===== src/rtl/vector_accum_sched_if.sv =====
// Job/stream handshake bundle for vector_accum_sched.
// master drives jobs and input vectors; slave is the accumulator.
interface vector_accum_sched_if #(
  parameter int WEIGHT_COLS    = 3,
  parameter int DOT_PROD_WIDTH = 16,
  parameter int COUNT_WIDTH    = 5
);
  logic                                       start;
  logic [COUNT_WIDTH-1:0]                     num_vecs;
  logic                                       in_valid;
  logic                                       in_ready;
  logic [0:WEIGHT_COLS-1][DOT_PROD_WIDTH-1:0] in_vector;
  logic                                       out_valid;
  logic                                       out_ready;
  logic [0:WEIGHT_COLS-1][DOT_PROD_WIDTH-1:0] out_vector;
  logic                                       overflow;
  logic                                       busy;

  modport master (
    output start, num_vecs, in_valid, in_vector, out_ready,
    input  in_ready, out_valid, out_vector, overflow, busy
  );

  modport slave (
    input  start, num_vecs, in_valid, in_vector, out_ready,
    output in_ready, out_valid, out_vector, overflow, busy
  );
endinterface


===== src/rtl/vector_accum_sched.sv =====
// Element-wise vector accumulator with IDLE/ACCUM/OUTPUT sequencing.
// `VEC_ACC_SAT_EN selects saturating elements; default wraps.
module vector_accum_sched #(
  parameter int WEIGHT_COLS    = 3,
  parameter int DOT_PROD_WIDTH = 16,
  parameter int COUNT_WIDTH    = 5
) (
  input  logic                 clk,
  input  logic                 reset,
  vector_accum_sched_if.slave  bus
);

  localparam int W = DOT_PROD_WIDTH;

  typedef enum logic [1:0] {
    IDLE   = 2'd0,
    ACCUM  = 2'd1,
    OUTPUT = 2'd2
  } state_t;

  state_t                         state_q, state_d;
  logic [0:WEIGHT_COLS-1][W-1:0]  acc_q, acc_d;
  logic [COUNT_WIDTH-1:0]         cnt_q, cnt_d;
  logic                           ovf_q, ovf_d;
  logic [W:0]                     sum [WEIGHT_COLS];
  logic                           beat;

  assign beat = (state_q == ACCUM) && bus.in_valid;

  // Per-element widened sums; the top bit is the carry-out
  always_comb begin
    for (int i = 0; i < WEIGHT_COLS; i++) begin
      sum[i] = {1'b0, acc_q[i]} + {1'b0, bus.in_vector[i]};
    end
  end

  // Next-state, accumulator, count and overflow update
  always_comb begin
    state_d = state_q;
    acc_d   = acc_q;
    cnt_d   = cnt_q;
    ovf_d   = ovf_q;
    unique case (state_q)
      IDLE: begin
        if (bus.start) begin
          acc_d   = '0;
          ovf_d   = 1'b0;
          cnt_d   = bus.num_vecs;
          state_d = (bus.num_vecs == '0) ? OUTPUT : ACCUM;
        end
      end
      ACCUM: begin
        if (beat) begin
          for (int i = 0; i < WEIGHT_COLS; i++) begin
`ifdef VEC_ACC_SAT_EN
            acc_d[i] = sum[i][W] ? {W{1'b1}} : sum[i][W-1:0];
`else
            acc_d[i] = sum[i][W-1:0];
`endif
            if (sum[i][W]) ovf_d = 1'b1;
          end
          cnt_d = cnt_q - 1'b1;
          if (cnt_q == {{(COUNT_WIDTH-1){1'b0}}, 1'b1})
            state_d = OUTPUT;
        end
      end
      OUTPUT: begin
        if (bus.out_ready) state_d = IDLE;
      end
      default: state_d = IDLE;
    endcase
  end

  // State registers with synchronous reset
  always_ff @(posedge clk) begin
    if (reset) begin
      state_q <= IDLE;
      acc_q   <= '0;
      cnt_q   <= '0;
      ovf_q   <= 1'b0;
    end else begin
      state_q <= state_d;
      acc_q   <= acc_d;
      cnt_q   <= cnt_d;
      ovf_q   <= ovf_d;
    end
  end

  assign bus.in_ready   = (state_q == ACCUM);
  assign bus.out_valid  = (state_q == OUTPUT);
  assign bus.busy       = (state_q != IDLE);
  assign bus.out_vector = acc_q;
  assign bus.overflow   = ovf_q;

endmodule


===== src/flat_wrapper.sv =====
// flat-port wrapper written by rule: the top's interface ports become plain ports
module vector_accum_sched_flat 
#(
  parameter int WEIGHT_COLS    = 3,
  parameter int DOT_PROD_WIDTH = 16,
  parameter int COUNT_WIDTH    = 5
)
  (clk, reset, bus_start, bus_num_vecs, bus_in_valid, bus_in_vector, bus_out_ready, bus_in_ready, bus_out_valid, bus_out_vector, bus_overflow, bus_busy);
  vector_accum_sched_if #(.WEIGHT_COLS(WEIGHT_COLS), .DOT_PROD_WIDTH(DOT_PROD_WIDTH), .COUNT_WIDTH(COUNT_WIDTH)) bus_i ();
  input  logic clk;
  input  logic reset;
  input wire logic [$bits(bus_i.start)-1:0] bus_start;
  input wire logic [$bits(bus_i.num_vecs)-1:0] bus_num_vecs;
  input wire logic [$bits(bus_i.in_valid)-1:0] bus_in_valid;
  input wire logic [$bits(bus_i.in_vector)-1:0] bus_in_vector;
  input wire logic [$bits(bus_i.out_ready)-1:0] bus_out_ready;
  output wire logic [$bits(bus_i.in_ready)-1:0] bus_in_ready;
  output wire logic [$bits(bus_i.out_valid)-1:0] bus_out_valid;
  output wire logic [$bits(bus_i.out_vector)-1:0] bus_out_vector;
  output wire logic [$bits(bus_i.overflow)-1:0] bus_overflow;
  output wire logic [$bits(bus_i.busy)-1:0] bus_busy;
  assign bus_i.start = bus_start;
  assign bus_i.num_vecs = bus_num_vecs;
  assign bus_i.in_valid = bus_in_valid;
  assign bus_i.in_vector = bus_in_vector;
  assign bus_i.out_ready = bus_out_ready;
  assign bus_in_ready = bus_i.in_ready;
  assign bus_out_valid = bus_i.out_valid;
  assign bus_out_vector = bus_i.out_vector;
  assign bus_overflow = bus_i.overflow;
  assign bus_busy = bus_i.busy;
  vector_accum_sched #(.WEIGHT_COLS(WEIGHT_COLS), .DOT_PROD_WIDTH(DOT_PROD_WIDTH), .COUNT_WIDTH(COUNT_WIDTH)) u_core (.clk(clk), .reset(reset), .bus(bus_i));
endmodule

===== config.mk =====
export PLATFORM = ihp-sg13g2
export DESIGN_NAME = vector_accum_sched_flat
export DESIGN_NICKNAME = d
export VERILOG_FILES = /design/src/rtl/vector_accum_sched_if.sv /design/src/rtl/vector_accum_sched.sv /design/src/flat_wrapper.sv
export SDC_FILE = /design/constraint.sdc
export NUM_CORES = 1
export LEC_CHECK = 0
export ABC_AREA = 1
export BUFFER_PORTS_ARGS = -buffer_cell sg13g2_buf_4
export CORE_UTILIZATION = 50
export DETAILED_ROUTE_END_ITERATION = 10
export HOLD_SLACK_MARGIN = 0.15
export PLACE_DENSITY = 0.75
export SETUP_SLACK_MARGIN = 0.4
export SLEW_MARGIN = 25
export SYNTH_ARGS = -nofsm -noshare
export SYNTH_HDL_FRONTEND = slang
export SYNTH_SLANG_ARGS = --single-unit

===== constraint.sdc =====
create_clock -name clk -period 5.1 [get_ports clk]
set_clock_uncertainty 0.2 [all_clocks]
set_input_delay 0.51 -clock clk [delete_from_list [all_inputs] [get_ports clk]]
set_output_delay 0.51 -clock clk [all_outputs]
set_load 0.03 [all_outputs]

==> results of run 1 <==
## per-stage QoR
| step | std cells | total power, mW | utilization | setup slack [ns] | cell area [µm²] |
|---|---|---|---|---|---|
| global placement | 805 | 1.29 | 0.649 | 2.53 | 9640 |
| detailed placement | 805 | 1.30 | 0.649 | 2.41 | 9640 |
| CTS | 828 | 1.49 | 0.673 | 2.66 | 10000 |
| floorplan | 690 | 1.10 | - | 2.85 | 8010 |
| global route | 828 | 1.57 | 0.673 | 2.45 | 10000 |
| finish | 828 | 1.48 | 0.673 | 2.67 | 10000 |
## path summary, 6_finish.rpt
path	startpoint	end	slack, ns	cells after the start
setup / recovery	bus_in_vector[32]	u_core.bus.overflow	2.67	20
hold / removal	u_core.bus.out_vector[34]	u_core.bus.out_vector[34]	0.14	2
setup reg to reg	u_core.bus.out_vector[32]	u_core.bus.overflow	2.80	19
hold reg to reg	u_core.bus.out_vector[34]	u_core.bus.out_vector[34]	0.14	2
## cell usage in the layout (no fill, tap or decap), types with 3 or more instances in the layout
cell type,count
a21oi_1,106
a21oi_2,3
a22oi_1,3
buf_1,24
buf_4,118
dfrbpq_1,56
dlygate4sd3_1,14
inv_1,68
nand2_1,143
nand2_2,24
nand2b_1,14
nand2b_2,4
nand3_1,43
nand3b_1,16
nand4_1,3
nor2_1,44
nor2b_1,13
nor3_1,7
o21ai_1,39
or2_1,9
tiehi,56
xor2_1,12
## state kept, by name, indices dropped and copies added, names as in the netlist
name,count
u_core.cnt_q,5
u_core.state_q,2
u_core.bus.out_vector,48
u_core.bus.overflow,1
## routing by layer
metal,GRT usage,vias up,share of wire
Metal3,0.132,104,0.41
Metal5,0,-,0
Metal1,-,2440,-
Metal2,0.235,1930,0.56
Metal4,0.000716,0,0.035
## logic make-up (layout without fill, tap and decap cells)
logic type | count (synthesis) | in the layout | synth area share
buf+inv | 86 | 224 | 0.0658
xor+xnor | 13 | 13 | 0.0248
compound gates | 153 | 153 | 0.186
simple gates | 326 | 326 | 0.362
flops | 56 | 56 | 0.360
other cells | 1 | 56 | 0.000953
## worst max-delay path, cell delays in order
cell,delay (ns)
buf_4,0.07
nand2_2,0.06
o21ai_1,0.24
nand2_2,0.09
nand2_2,0.06
nand2_2,0.06
nand2_2,0.05
nand2_2,0.05
o21ai_1,0.14
nand2_2,0.10
nand2_2,0.05
nand3_1,0.16
nand2b_2,0.06
nand3_1,0.12
a21oi_2,0.12
nand4_1,0.12
nand3_1,0.10
nand2_2,0.06
nand2b_2,0.03
nor2b_2,0.10
## power breakdown
group          internal (mW)  switching [mW]  total [mW]
Clock                 0.0653          0.0953       0.161
Sequential             0.699          0.0490       0.748
Combinational          0.238           0.332       0.569
Total                   1.00           0.476        1.48
## cell type report
| cell class | count | area (µm²) |
|---|---|---|
| Sequential cell | 56 | 2740 |
| Fill cell | 796 | 4860 |
| Clock buffer | 9 | 131 |
| Tie cell | 56 | 406 |
| Inverter | 68 | 370 |
| Multi-Input combinational cell | 492 | 4360 |
| Timing Repair Buffer | 147 | 1980 |
## timing repair
item,CTS,global route
hold endpoints to repair,14,0
gates resized for setup,0,0
hold buffers,14,0
==> summary.md, run 1 <==
| Metric | Value |
|---|---|
| Status | finished clean |
| Synth area leaders | dfrbpq_1 (36%), nand2_1 (14%), a21oi_1 (13%) |
| Final net count | around 890 |
| Total grt overflow | 0 |
| First-pass GRT wire length | 26.7 mm |
| Maximum clock rate | 412 MHz |
| Initial antenna violation count | 0 |
| Rows | 32 |
| Peak VDD IR | 4640 µV |
| Die area | 25100 µm² |
| Tapcells | 0 |
| Data arrival time of the critical path | 2.34 ns |
| Routability-driven placement congestion ratio | 0.505 |
| Cell variety after synth | 25 |
| Critical Path Fanout Max | 4 |
| Share of the synthesized area in the top cell type | 0.360 |
| Mean Syn Cell Area | roughly 12 µm² |
| Metal4 routed WL | 564 µm |
| Worst-Margin Slew | ~0.27 ns |
| Total number of yosys warnings | 1 |
| Root Buffer Master | buf_4 |
| Via density | 5.40 |
| Top cell types by occurrence after synthesis | nand2_1 (143), a21oi_1 (106), inv_1 (68), dfrbpq_1 (56), nor2_1 (44) |
| Clock buffer depth | 2 |
| Fin crit period | 2.43 ns |
| Antenna Nets Post-Route | 0 |
| Worst skew pair latency | 0.24 ns |
| Largest net degree at the start of global routing | 9 |
| Hpwl dp | 13.5 mm |
| Worst slew margin | 0.891 |
| CTS clk-pin slew, worst paths | 0.05 ns |
| Most common cell in the netlist | nand2_1 |
| Initial Util | 0.512 |
| Total setup buffers inserted after CTS | 0 |
| Drt first pass iters | 4 |
| Antenna Cells | 0 |
| Drt total wl | 16.3 mm |
| Die height | 158 µm |
| Metal2 WL | roughly 9.1 mm |
| Fin crit share | 0.476 |
| Setup Viol. Count Final | 0 |
| Port bufs | 109 |
| I/O pins | 110 |
| Fraction of layout cells with a size suffix above 1 | 0.185 |
| Critical path required time | 5.02 ns |
| Routed length per instance | just under 20 µm |
| Seq/Total Area, Yosys | 0.360 |
| Seq cells post-synth | 56 |
| Residual DRC | 0 |
| CP endpoint kind | flip-flop |
| Min-delay worst type | flip-flop to flip-flop |
| Pwr/cell area | roughly 150 nW/µm² |
| Die X | ~160 µm |
| Top FF cell, synth | dfrbpq_1 |
| MaxCap Viol Count | 0 |
| Dominant cell type by area after synthesis | dfrbpq_1 |
| Total track usage | 0.0888 |
| Vias in the first global route | 4344 |
| Setup crit start kind | input pin |
| Max-slew violations | 0 |
| Routed length on Metal3 | roughly 6.7 mm |
| RSZ-0062 raised after global routing | false |
| Final-report hold violation count | 0 |
| Setup TNS | 0 ns |
| CTS tree | built |
| Core Footprint | approximately 15000 µm² |
| Crit Path Class | input pin to flip-flop |
| Clk sinks | 56 |
| Vias after detailed routing | 4474 |
| Max-fanout violation count | 0 |
| CTS Buf Count | 9 |
| Synth Cell Area | around 7600 µm² |
| Iter 0 DRT Violations | 249 |
| H-tree Lvls | 3 |
| Static Leak | approximately 360 nW |
| Area growth, synth to finish | 31.3% |
| Hold_ws | 0.144 ns |
| Synth Instances | around 640 |
Note: power is estimated with default switching activity, not from simulation.
==> run 2, diff against run 1 <==
clock period = 2.3 ns   (was 5.1 ns; I/O delays follow)
==> run 2 against run 1 <==
  * The flow now finishes with violations (setup timing)
  * Routed wire length up 39%
  * Worst hold slack improved by 0.0020 ns
  * Register-to-register slack got worse by 2.9 ns
  * Combinational power grew to 2.9 times the previous value
  * Count of clock-buffer cells in the layout rose by 7
  * Sequential share of layout area down 4.5 points
  * Total power rose to 2.5 times the previous value
  * Setup slack worse by 2.8 ns
  * Die area stayed put
  * Critical endpoint is now u_core.bus.out_vector[36]
  * Largest cell class unchanged
  * Largest power group unchanged
==> summary.md, run 2 (same netlist as run 1, synthesis figures left out) <==
| Metric | Value |
|---|---|
| Status | finished with violations |
| Failing checks | setup timing |
| CP max-delay cell | dfrbpq_2 |
| Initial antenna violation count | 0 (unchanged) |
| Commonest non-fill, non-tap cells in the layout | buf_1 (147), nand2_1 (126), buf_4 (118), a21oi_1 (94), inv_1 (67) |
| Die height | 158 µm (unchanged) |
| Tapcells | 0 (unchanged) |
| Placed cells | 810 (+0.62%) |
| I/O pins | 110 (unchanged) |
| Setup crit start kind | flip-flop |
| CP endpoint kind | flip-flop |
| Initial Util | 0.512 (unchanged) |
| Setup Slack @ Placement | -0.00320 ns (-2.42 ns) |
| Final WS setup | -0.113 ns (-2.79 ns) |
| MaxCap Viol Count | 0 (unchanged) |
| Final net count | 1081 (+22%) |
| Data arrival time of the critical path | 2.33 ns (about the same) |
| Flip-flop count of the largest register after layout | 48 (unchanged) |
| Min-delay worst type | flip-flop to flip-flop |
| Die area | 25100 µm² (unchanged) |
| Largest net degree at the start of global routing | 9 (unchanged) |
| Pwr/cell area | 312 nW/µm² (+110%) |
| Clock buffer depth | 2 (unchanged) |
| Hold_ws | 0.146 ns (+0.00204 ns) |
| Vias after detailed routing | 5804 (+30%) |
| Hold Path Stages | 2 (unchanged) |
| Hpwl dp | 14.2 mm (+5.3%) |
| Total track usage | 0.115 (+0.0263) |
| Fraction of layout cells with a size suffix above 1 | 0.236 (+0.0516) |
| Routed length per instance | 22.1 µm (+12%) |
| Via density | 5.65 (+4.5%) |
| Reg2Reg Setup Slack | -0.11 ns (-2.91 ns) |
| Root Buffer Master | buf_4 |
| Routability-driven placement congestion ratio | 0.503 (-0.28%) |
| Drt first pass iters | 5 (+1) |
| Worst skew pair latency | 0.24 ns (about the same) |
| Crit Path Class | flip-flop to flip-flop |
| Critical path required time | 2.21 ns (-2.81 ns) |
| Setup Viol. Count Final | 3 (+3) |
| Critical Path Fanout Max | 4 (unchanged) |
| Maximum clock rate | 414 MHz |
| Final-report hold violation count | 0 (unchanged) |
| Reg area | 2760 µm² (+0.60%) |
| Port bufs | 109 (unchanged) |
| Crit-path most repeated cell | buf_1 |
| CTS clk-pin slew, worst paths | 0.06 ns (about the same) |
| Rows | 32 (unchanged) |
| Area growth, synth to finish | 57.8% |
| Antenna Cells | 0 (unchanged) |
| Total grt overflow | 0 (unchanged) |
| Iter 0 DRT Violations | 472 (+90%) |
| Max-fanout violation count | 0 (unchanged) |
| Antenna Nets Post-Route | 0 (unchanged) |
| Worst-Margin Slew | 0.249 ns (-0.0242 ns) |
| RSZ-0062 raised after global routing | true |
| First-pass GRT wire length | 34.3 mm (+29%) |
| H-tree Lvls | 3 (unchanged) |
| Setup TNS | -0.303 ns (-0.303 ns) |
| CTS tree | built |
| Static Leak | 278 nW (-23%) |
| Final instance area | 12000 µm² (+20%) |
| Worst slew margin | 0.901 (+0.00966) |
| Multi-input gate area | 4500 µm² (+3.2%) |
| Peak VDD IR | 11700 µV (+150%) |
| Core Footprint | 14900 µm² (unchanged) |
| Fin crit share | 1.05 |
| Drt total wl | 22.7 mm (+39%) |
| Vias in the first global route | 5381 (+24%) |
| Die X | 158 µm (unchanged) |
| Cell Area, Placed | 9710 µm² (+0.73%) |
| Residual DRC | 0 (unchanged) |
| Filler cell count | 621 (-22%) |
| Non-Filler Instances | 1028 (+24%) |
| Fin crit period | between 2 and 2.5 ns |
| Max-slew violations | 0 (unchanged) |
| Slowest stage delay, CP | 0.21 ns (-0.03 ns) |
| Commonest non-fill, non-tap cell in the layout | buf_1 |
| R2R depth | 25 (+6) |
| CTS Buf Count | 9 (unchanged) |
| Clk sinks | 56 (unchanged) |
[run 2: cell types whose count changed in the layout (fill, tap and decap cells not counted), sizes merged]
cell         previous run  this run
buf                   142       313
dlygate4sd3            14        43
[run 2: metal layers]
metal | vias to the layer above | wire length [µm] | track usage
Metal5 | - | 83 | 0
Metal4 | 12 | 2640 | 0.0179
Metal3 | 409 | 8070 | 0.145
Metal2 | 2540 | 11900 | 0.321
Metal1 | 2843 | - | -
[run 2: stage by stage]
step | total power, mW | util
final | 3.75 | 0.808
after global routing | 3.95 | 0.808
after detailed placement | 2.92 | 0.653
after floorplan | 2.45 | -
after CTS | 3.59 | 0.784
after global placement | 2.89 | 0.653
[run 2: what timing repair did]
action,CTS,global route
pin swaps,19,31
hold buffers,43,0
setup buffers,137,22
resized for setup,16,62
hold endpoints to repair,37,0
endpoints found under the setup margin,15,39
[run 2: power breakdown]
part	internal, mW	switching [mW]
clock	0.179	0.235
combinational	0.762	0.905
sequential	1.56	0.113
[run 2: worst paths after layout]
| check | end | from |
|---|---|---|
| worst max-delay path | u_core.bus.out_vector[36] | u_core.bus.out_vector[33] |
| worst min-delay path | u_core.bus.out_vector[23] | u_core.bus.out_vector[23] |
| worst max register to register | u_core.bus.out_vector[36] | u_core.bus.out_vector[33] |
| worst min register to register | u_core.bus.out_vector[23] | u_core.bus.out_vector[23] |
[run 2: layout make-up]
cell class,count,share of cell area
inverter,68,0.0310
clock buffer,16,0.0151
tie,56,0.0338
multi-input combinational,492,0.375
sequential,56,0.230
timing repair buffer,340,0.316
[run 2: critical path: cells and delay by family, from the launching register on]
family                 cells  cell delay, ns
buffers and inverters     17            1.17
AND/OR/NAND/NOR            6            0.40
AO/OA/AOI/OAI              2            0.29
flip-flops                 1            0.21
==> run 3, diff against run 2 <==
BUFFER_PORTS_ARGS = default   (was -buffer_cell sg13g2_buf_4)
DONT_BUFFER_PORTS = 1   (was default)
PLACE_DENSITY = 0.66   (was 0.75)
==> run 3 against run 2 <==
  * Worst hold slack lost 0.020 ns
  * Critical endpoint is now u_core.bus.out_vector[34]
  * The flow finishes with violations (fanout limit, setup timing)
  * Global-route usage shrank 1.4 points
  * Sequential cell count is the same
  * Count of clock-buffer cells in the layout is the same
  * Non-clock buffer count shrank 67
==> summary.md, run 3 (same netlist as run 1, synthesis figures left out) <==
| Metric | Value |
|---|---|
| Status | finished with violations |
| Failing checks | fanout limit, setup timing |
| Fin crit period | 2.50 ns (+0.0877 ns) |
| Filler cell count | 695 (+12%) |
| Max-slew violations | 0 (unchanged) |
| Die height | 158 µm (unchanged) |
| CTS clk-pin slew, worst paths | 0.06 ns (about the same) |
| Slowest stage delay, CP | 0.21 ns (about the same) |
| MaxCap Viol Count | 0 (unchanged) |
| Initial Util | 0.512 (unchanged) |
| Vias in the first global route | 4720 (-12%) |
| Routed length per instance | 21.5 µm (-2.6%) |
| Antenna Nets Post-Route | 0 (unchanged) |
| Port bufs | 0 (-100%) |
| Drt total wl | 20.7 mm (-8.9%) |
| Final WS setup | -0.201 ns (-0.0877 ns) |
| Hpwl dp | 12.6 mm (-12%) |
| Via density | 5.55 (-1.7%) |
| WP depth | 26 (+4.0%) |
| Hold Path Stages | 4 (+2) |
| Commonest non-fill, non-tap cells in the layout | buf_1 (179), nand2_1 (128), a21oi_1 (98), dlygate4sd3_1 (68), inv_1 (62) |
| Worst-Margin Slew | 0.356 ns (+0.108 ns) |
| Worst skew pair latency | 0.23 ns (about the same) |
| Final instance area | 10900 µm² (-9.2%) |
| Buf+Inv Stages, Crit Path | 21 (+4) |
| Clk sinks | 56 (unchanged) |
| Root Buffer Master | buf_4 |
| CP delay by family, top | buffers and inverters |
| Die area | 25100 µm² (unchanged) |
| Pwr Total | 3.60 mW (-3.9%) |
| Area growth, synth to finish | 43.2% |
| CTS Buf Count | 9 (unchanged) |
| Antenna Cells | 0 (unchanged) |
| Cell Area, Placed | 8130 µm² (-16%) |
| Worst slew margin | 0.858 (-0.0430) |
| Crit Path Class | flip-flop to flip-flop |
| I/O pins | 110 (unchanged) |
| Maximum clock rate | 400 MHz (-3.5%) |
| Iter 0 DRT Violations | 292 (-38%) |
| Min-delay worst type | input pin to flip-flop |
| First-pass GRT wire length | 30.1 mm (-12%) |
| Rows | 32 (unchanged) |
| Peak VDD IR | 8510 µV (-27%) |
| CTS tree | built |
| Commonest non-fill, non-tap cell in the layout | buf_1 |
| Final net count | 1014 (-6.2%) |
| CP max-delay cell | dfrbpq_2 |
| Fin crit share | 1.09 (+0.0381) |
| Core Footprint | 14900 µm² (unchanged) |
| Setup Viol. Count Final | 2 (-1) |
| Die X | 158 µm (unchanged) |
| CP endpoint kind | flip-flop |
| Setup Slack @ Placement | 0.0247 ns (+0.0279 ns) |
| Total grt overflow | 0 (unchanged) |
| Clock buffer depth | 2 (unchanged) |
| R2R depth | 26 (+4.0%) |
| Setup crit start kind | flip-flop |
| Residual DRC | 0 (unchanged) |
| Max-fanout violation count | 1 (+1) |
| H-tree Lvls | 3 (unchanged) |
| Critical path required time | 2.22 ns (about the same) |
| Vias after detailed routing | 5336 (-8.1%) |
| Flip-flop count of the largest register after layout | 48 (unchanged) |
| Final-report hold violation count | 0 (unchanged) |
| Largest net degree at the start of global routing | 50 (+41) |
| Routability-driven placement congestion ratio | 0.517 (+2.7%) |
| Data arrival time of the critical path | 2.42 ns (+0.09 ns) |
| Pwr/cell area | 330 nW/µm² (+5.8%) |
| Tapcells | 0 (unchanged) |
| Static Leak | 321 nW (+15%) |
| Crit-path most repeated cell | buf_2 |
| Total track usage | 0.101 (-0.0141) |
| Fraction of layout cells with a size suffix above 1 | 0.126 (-0.110) |
| Drt first pass iters | 4 (-1) |
| Initial antenna violation count | 0 (unchanged) |
| Critical Path Fanout Max | 4 (unchanged) |
| RSZ-0062 raised after global routing | true |
==> run 3: cell types whose count changed in the layout (fill, tap and decap cells not counted), moves of 4 or more <==
| cell | previous run | this run |
|---|---|---|
| dlygate4sd3_1 | 43 | 68 |
| a21oi_1 | 94 | 98 |
| buf_2 | 44 | 32 |
| inv_2 | 1 | 6 |
| inv_1 | 67 | 62 |
| buf_8 | 4 | 0 |
| buf_4 | 118 | 9 |
| buf_1 | 147 | 179 |
| a21oi_2 | 15 | 11 |
==> run 3: per-layer routing <==
| layer | wire, µm | global-route usage |
|---|---|---|
| Metal2 | 11200 | 0.271 |
| Metal5 | 2 | 0 |
| Metal3 | 8100 | 0.145 |
| Metal4 | 1370 | 0.00376 |
==> run 3: timing repair <==
item | 4_1_cts | 5_1_grt
setup buffers | 144 | 31
hold buffers | 28 | 41
endpoints found under the setup margin | 29 | 48
hold endpoints to repair | 56 | 44
pin swaps | 24 | 30
gates resized for setup | 17 | 42
==> run 3: final timing paths <==
path,endpoint,startpoint,slack [ns]
max,u_core.bus.out_vector[34],u_core.bus.out_vector[33],-0.20
min,u_core.bus.out_vector[7],bus_in_vector[7],0.13
max reg2reg,u_core.bus.out_vector[34],u_core.bus.out_vector[33],-0.20
min reg2reg,u_core.cnt_q[3],u_core.cnt_q[3],0.14
==> run 3: stage by stage <==
step	hold WS [ns]	utilization	TNS, ns	std cells
4_1_cts	-0.162	0.664	0	889
2_1_floorplan	0.0934	-	0	690
3_3_place_gp	0.104	0.547	0	701
6_report	0.126	0.734	-0.238	961
5_1_grt	0.149	0.734	-1.39	961
3_5_place_dp	0.104	0.547	0	701
==> run 3: layout make-up <==
class | instances | area [µm²] | share of cell area
clock buffer | 16 | 181 | 0.0166
inverter | 68 | 381 | 0.0349
multi-input combinational | 492 | 4480 | 0.411
sequential | 56 | 2760 | 0.253
tie | 56 | 406 | 0.0373
timing repair buffer | 273 | 2690 | 0.247
==> run 3: power breakdown <==
group	switching, mW	internal (mW)
logic	0.783	0.663
clock network	0.227	0.179
registers	0.193	1.56
==> run 3: tightest hold or removal path, stage by stage <==
cell,delay [ns]
nor2_1,0.07
nor2_1,0.08
o21ai_1,0.09
a21oi_1,0.05
